==> config.mk <==
export PLATFORM = asap7
export DESIGN_NAME = alu_multicycle_ctrl
export DESIGN_NICKNAME = d
export VERILOG_FILES = /design/src/rtl/alu_multicycle_ctrl.sv
export SDC_FILE = /design/constraint.sdc
export NUM_CORES = 1
export LEC_CHECK = 0
export CORE_ASPECT_RATIO = 1.25
export CORE_MARGIN = 1.5
export CORE_UTILIZATION = 65
export CORNER = WC
export CTS_CLUSTER_SIZE = 12
export DETAILED_ROUTE_END_ITERATION = 8
export DONT_BUFFER_PORTS = 1
export MAX_ROUTING_LAYER = M5
export PLACE_DENSITY = 0.87
export SETUP_SLACK_MARGIN = 10.0
export SLEW_MARGIN = 25
export SYNTH_ARGS = -nofsm -noshare
export SYNTH_HDL_FRONTEND = slang
export SYNTH_SLANG_ARGS = --single-unit
==> constraint.sdc <==
# times in ps, capacitances in fF
create_clock -name clk -period 1230 [get_ports clk]
set_input_delay 61.5 -clock clk [delete_from_list [all_inputs] [get_ports clk]]
set_output_delay 61.5 -clock clk [all_outputs]
set_load 2 [all_outputs]
==> src/rtl/alu_multicycle_ctrl.sv <==
// EX-stage sequencer: classifies ALU ops, launches multi-cycle units, stalls the pipe until they finish.
// Latency: single-cycle ops complete same cycle; MUL/FP ops stall L cycles and present the result in cycle L.
module alu_multicycle_ctrl #(
  parameter int MUL_LAT = 3,
  parameter int FP_LAT  = 4
) (
  input  logic        clk,
  input  logic        rst_n,
  input  logic        ex_valid,
  input  logic [5:0]  ALU_operation,
  input  logic        flush,
  output logic        mul_start,
  output logic        fp_start,
  output logic [5:0]  op_latched,
  output logic        ex_stall,
  output logic [1:0]  result_sel,
  output logic        result_valid,
  output logic        illegal_op,
  output logic [31:0] stall_count
);

  localparam int MAX_LAT = (MUL_LAT > FP_LAT) ? MUL_LAT : FP_LAT;
  localparam int CW      = $clog2(MAX_LAT) + 1;
  localparam logic [CW-1:0] MUL_LOAD = CW'(MUL_LAT - 1);
  localparam logic [CW-1:0] FP_LOAD  = CW'(FP_LAT - 1);

  typedef enum logic [1:0] {S_IDLE, S_BUSY, S_DONE} state_t;

  state_t        state_q, state_d;
  logic [CW-1:0] cnt_q, cnt_d;
  logic [5:0]    op_q, op_d;
  logic [31:0]   stall_count_q, stall_count_d;

  logic is_alu, is_mul, is_fp, is_ill, take;
  logic [CW-1:0] load_val;

  assign is_alu = (ALU_operation[5:4] == 2'b00);
  assign is_mul = (ALU_operation[5:2] == 4'b0100);
  assign is_fp  = (ALU_operation == 6'b110000) || (ALU_operation == 6'b110001);
  assign is_ill = ~(is_alu | is_mul | is_fp);
  assign take   = (state_q == S_IDLE) & ex_valid & ~flush;

  always_ff @(posedge clk or negedge rst_n) begin
    if (!rst_n) begin
      state_q       <= S_IDLE;
      cnt_q         <= '0;
      op_q          <= '0;
      stall_count_q <= '0;
    end else begin
      state_q       <= state_d;
      cnt_q         <= cnt_d;
      op_q          <= op_d;
      stall_count_q <= stall_count_d;
    end
  end

  always_comb begin
    state_d  = state_q;
    cnt_d    = cnt_q;
    op_d     = op_q;
    load_val = is_mul ? MUL_LOAD : FP_LOAD;
    case (state_q)
      S_IDLE: begin
        if (take && (is_mul || is_fp)) begin
          op_d    = ALU_operation;
          cnt_d   = load_val;
          state_d = (load_val == '0) ? S_DONE : S_BUSY;
        end
      end
      S_BUSY: begin
        if (flush) begin
          state_d = S_IDLE;
          cnt_d   = '0;
        end else begin
          cnt_d = cnt_q - CW'(1);
          if (cnt_q == CW'(1)) state_d = S_DONE;
        end
      end
      S_DONE:  state_d = S_IDLE;
      default: state_d = S_IDLE;
    endcase
    stall_count_d = stall_count_q + {31'b0, ex_stall};
  end

  always_comb begin
    mul_start    = 1'b0;
    fp_start     = 1'b0;
    ex_stall     = 1'b0;
    result_valid = 1'b0;
    result_sel   = 2'b00;
    illegal_op   = 1'b0;
    case (state_q)
      S_IDLE: begin
        if (take) begin
          if (is_alu) begin
            result_valid = 1'b1;
          end else if (is_mul) begin
            mul_start = 1'b1;
            ex_stall  = 1'b1;
          end else if (is_fp) begin
            fp_start = 1'b1;
            ex_stall = 1'b1;
          end else begin
            illegal_op = is_ill;
          end
        end
      end
      S_BUSY: ex_stall = 1'b1;
      S_DONE: begin
        // A flush in the result cycle kills the writeback but the unit select still follows the op.
        result_valid = ~flush;
        result_sel   = op_q[5] ? 2'b11 : 2'b01;
      end
      default: ;
    endcase
  end

  assign op_latched  = op_q;
  assign stall_count = stall_count_q;

endmodule

==> summary.md <==
| Metric | Value |
|---|---|
| Chip Width | 9.42 µm |
| Clock Skew | 8.55 ps |
| Crit path capture type | flip-flop |
| Cts hold-fix bufs | 8 |
| Avg Cell Area, Syn | 0.148 µm² |
| CTS sink cnt | 43 |
| Share of cells above drive strength 1 | 25.3% |
| Hold WC Path Type | in -> reg |
| P&R area growth vs syn | 12.6% |
| Leak | 368 nW |
| Compound-Gate Fraction of Synth Area | 6.22% |
| Largest net degree at the start of global routing | 38 |
| #FFs+latches synth | 43 |
| H-tree depth | 2 |
| Vias per cell | 6.63 |
| Critical path type | reg -> reg |
| Crit path launch | stall_count[3]$_DFF_PN0_ |
| Setup Buffers After CTS | 0 |
| CP most frequent cell | OR4x1 |
| XOR/XNOR Fraction of Synth Area | 14.4% |
| DR DRC count | 0 |
| Most common cell in the synthesized netlist | INVx1 |
| Top area cells in the synthesized netlist | DFFASRHQNx1 (49%), XNOR2x2 (13%), INVx1 (6.5%) |
| Crit path arrival time | 585 ps |
| Slew Limit Fails | 0 |
| I/O pins | 55 |
| Peak Freq | 1880 MHz |
| Hold Path Origin | ALU_operation[5] |
| Worst path bufs/invs | 0 |
| Max-cap violations | 0 |
| Synth top cells by count | INVx1 (50), DFFASRHQNx1 (43), XNOR2x2 (28), OR3x1 (16), OR4x1 (14) |
| FFs w/ async S/R, synth | 100% |
| Post-route ant nets | 0 |
| Slowest cell on crit path | DFFASRHQNx1 |
| Setup violations, final | 0 |
| First-pass GRT wire length | 992 µm |
| Slowest stage delay, CP | 125 ps |
| Sequential-to-total area share from yosys stat | 48.7% |
| CTS tree | done |
| CP Max Fanout | 21 |
| Post-synth top flop | DFFASRHQNx1 |
| Clock Path Buffers | 2 |
| IO buf count | 0 |
| Hold Slack | 11.0 ps |
| # diodes | 0 |
| Final Cell Area | 37.7 µm² |
| M4 wire length | 86 µm |
| Die Span Y | 11.0 µm |
| Setup TNS | 0 ps |
| Final #Nets | 286 |
| Adder-cell share of the synthesized area | 0% |
| Number of global-route vias before repair | 2075 |
| Total grt overflow | 0 |
| PwrDens | 2150 nW/µm² |
| Min cycle time layout | 532 ps |
| Row cnt | 29 |
| Final hold vios | 0 |
| Maximum VDD drop | 0.569 mV |
| FILL cells | 261 |
| Core box area | 49.9 µm² |
| Wl on M2 | 197 µm |
| Relative slew margins | 35.7% |
| WL M3 | 319 µm |
| Syn Inst Count | 227 |
| Die area | 104 µm² |
| Post-Syn Area | 33.5 µm² |
| Worst-skew pair later-pin latency | 82 ps |
| Synth top area share | 48.7% |
| CP Data Required Time | 1283 ps |
| Routability cong. | 0.583 |
| Clock buffer count from CTS | 5 |
| Clk root buf | BUFx2 |
| Area leader, netlist | DFFASRHQNx1 |
| Routed vias | 2220 |
| Drt first pass iters | 4 |
| Initial core utilization | 67.2% |
| HPWL after detailed placement | 477 µm |
| Simple-gate share of the synthesized area | 22.1% |
| CP cell instances | OR3x1 -> OR4x1 -> OR4x1 -> OR5x1 -> XNOR2x1 |
| Largest family of logic cells by synthesized area | simple AND/OR/NAND/NOR gates |
| Wire per inst | 1.87 µm |
| Synthesis warning total | 1 |
| Initial drt markers | 84 |
| All-Layer GR Usage | 9.65% |
| Worst slew pin tran | 206 ps |
| Count of different cell masters after synthesis | 25 |
| Crit path launch type | flip-flop |
| Reg2reg start | stall_count[3]$_DFF_PN0_ |
| Clock-pin slew on the worst setup and hold paths | 59 ps |
| Period utilization | 43.3% |
| Status | complete, no violations |
| Worst path top cell family by delay | simple AND/OR/NAND/NOR gates |
| Total power draw | 0.0812 mW |
| Placed instance area | 36.4 µm² |
| RSZ-0062 raised after global routing | no |
| Post-Route WL | 625 µm |
-- state kept, by name (all words and copies together) (netlist names) --
| name | count |
|---|---|
| cnt_q | 3 |
| stall_count | 32 |
| state_q | 2 |
| op_latched | 6 |
-- kinds of logic (layout without fill, tap and decap cells) --
kind of cell	Yosys count	in the layout
other cells	1	43
simple gates	75	75
compound gates	19	19
buf+inv	59	67
flops	43	43
xor+xnor	30	30
-- final cells by class --
cell class	instances	area, µm²	share of cell area [%]
tap	58	1.69	4.48
timing repair buffer	9	0.744	1.97
clock inverter	3	0.233	0.618
sequential	43	16.3	43.2
multi-input combinational	124	14.3	38.0
inverter	50	2.19	5.80
tie	43	1.88	4.99
clock buffer	5	0.365	0.966
-- worst paths after layout --
path,to,slack [ps],depth (start not counted)
worst max register to register,stall_count[26]$_DFF_PN0_,698,5
worst min-delay path,op_latched[5]$_DFFE_PN0P_,11,2
worst max-delay path,stall_count[26]$_DFF_PN0_,698,5
max in group asynchronous,op_latched[1]$_DFFE_PN0P_,1080,5
worst min register to register,cnt_q[2]$_DFFE_PN0P_,102,2
min in group asynchronous,stall_count[16]$_DFF_PN0_,27,4
-- metal layers --
metal	global-route usage, %	vias to the layer above	share of wire (%)
M1	-	808	-
M2	15.1	1197	32
M3	15.7	183	51
M4	3.42	32	14
M5	1.72	0	3.4
M6	-	0	0
M7	-	-	0
-- layout by cell type, fill, tap and decap left out, drive strengths merged --
| cell | Yosys | layout |
|---|---|---|
| NOR2 | 2 | 2 |
| AND3 | 3 | 3 |
| AO221 | 1 | 1 |
| OA211 | 2 | 2 |
| AO32 | 3 | 3 |
| OR2 | 4 | 4 |
| DFFASRHQN | 43 | 43 |
| XNOR2 | 30 | 30 |
| OR3 | 16 | 16 |
| TIEHI | 1 | 43 |
| OA22 | 1 | 1 |
| AO21 | 7 | 7 |
| AND4 | 2 | 2 |
| AO22 | 2 | 2 |
| OAI21 | 2 | 2 |
| BUF | 9 | 14 |
| INV | 50 | 53 |
| AND2 | 9 | 9 |
| NAND2 | 5 | 5 |
| OR5 | 13 | 13 |
| OR4 | 21 | 21 |
| OA21 | 1 | 1 |
-- per-stage QoR --
step / worst slack (ps) / utilization, % / instances
5_1_grt: 689 / 75.6 / 335
4_1_cts: 702 / 75.4 / 334
6_report: 698 / 75.6 / 335
3_5_place_dp: 713 / 72.9 / 318
2_1_floorplan: 735 / - / 269
3_3_place_gp: 722 / 72.9 / 318
-- power by group --
group | switching [mW] | internal [mW] | total, mW
sequential | 0.00446 | 0.0342 | 0.0388
clock | 0.0105 | 0.00420 | 0.0147
combinational | 0.0157 | 0.0118 | 0.0278
(Power assumes the default switching activity.)
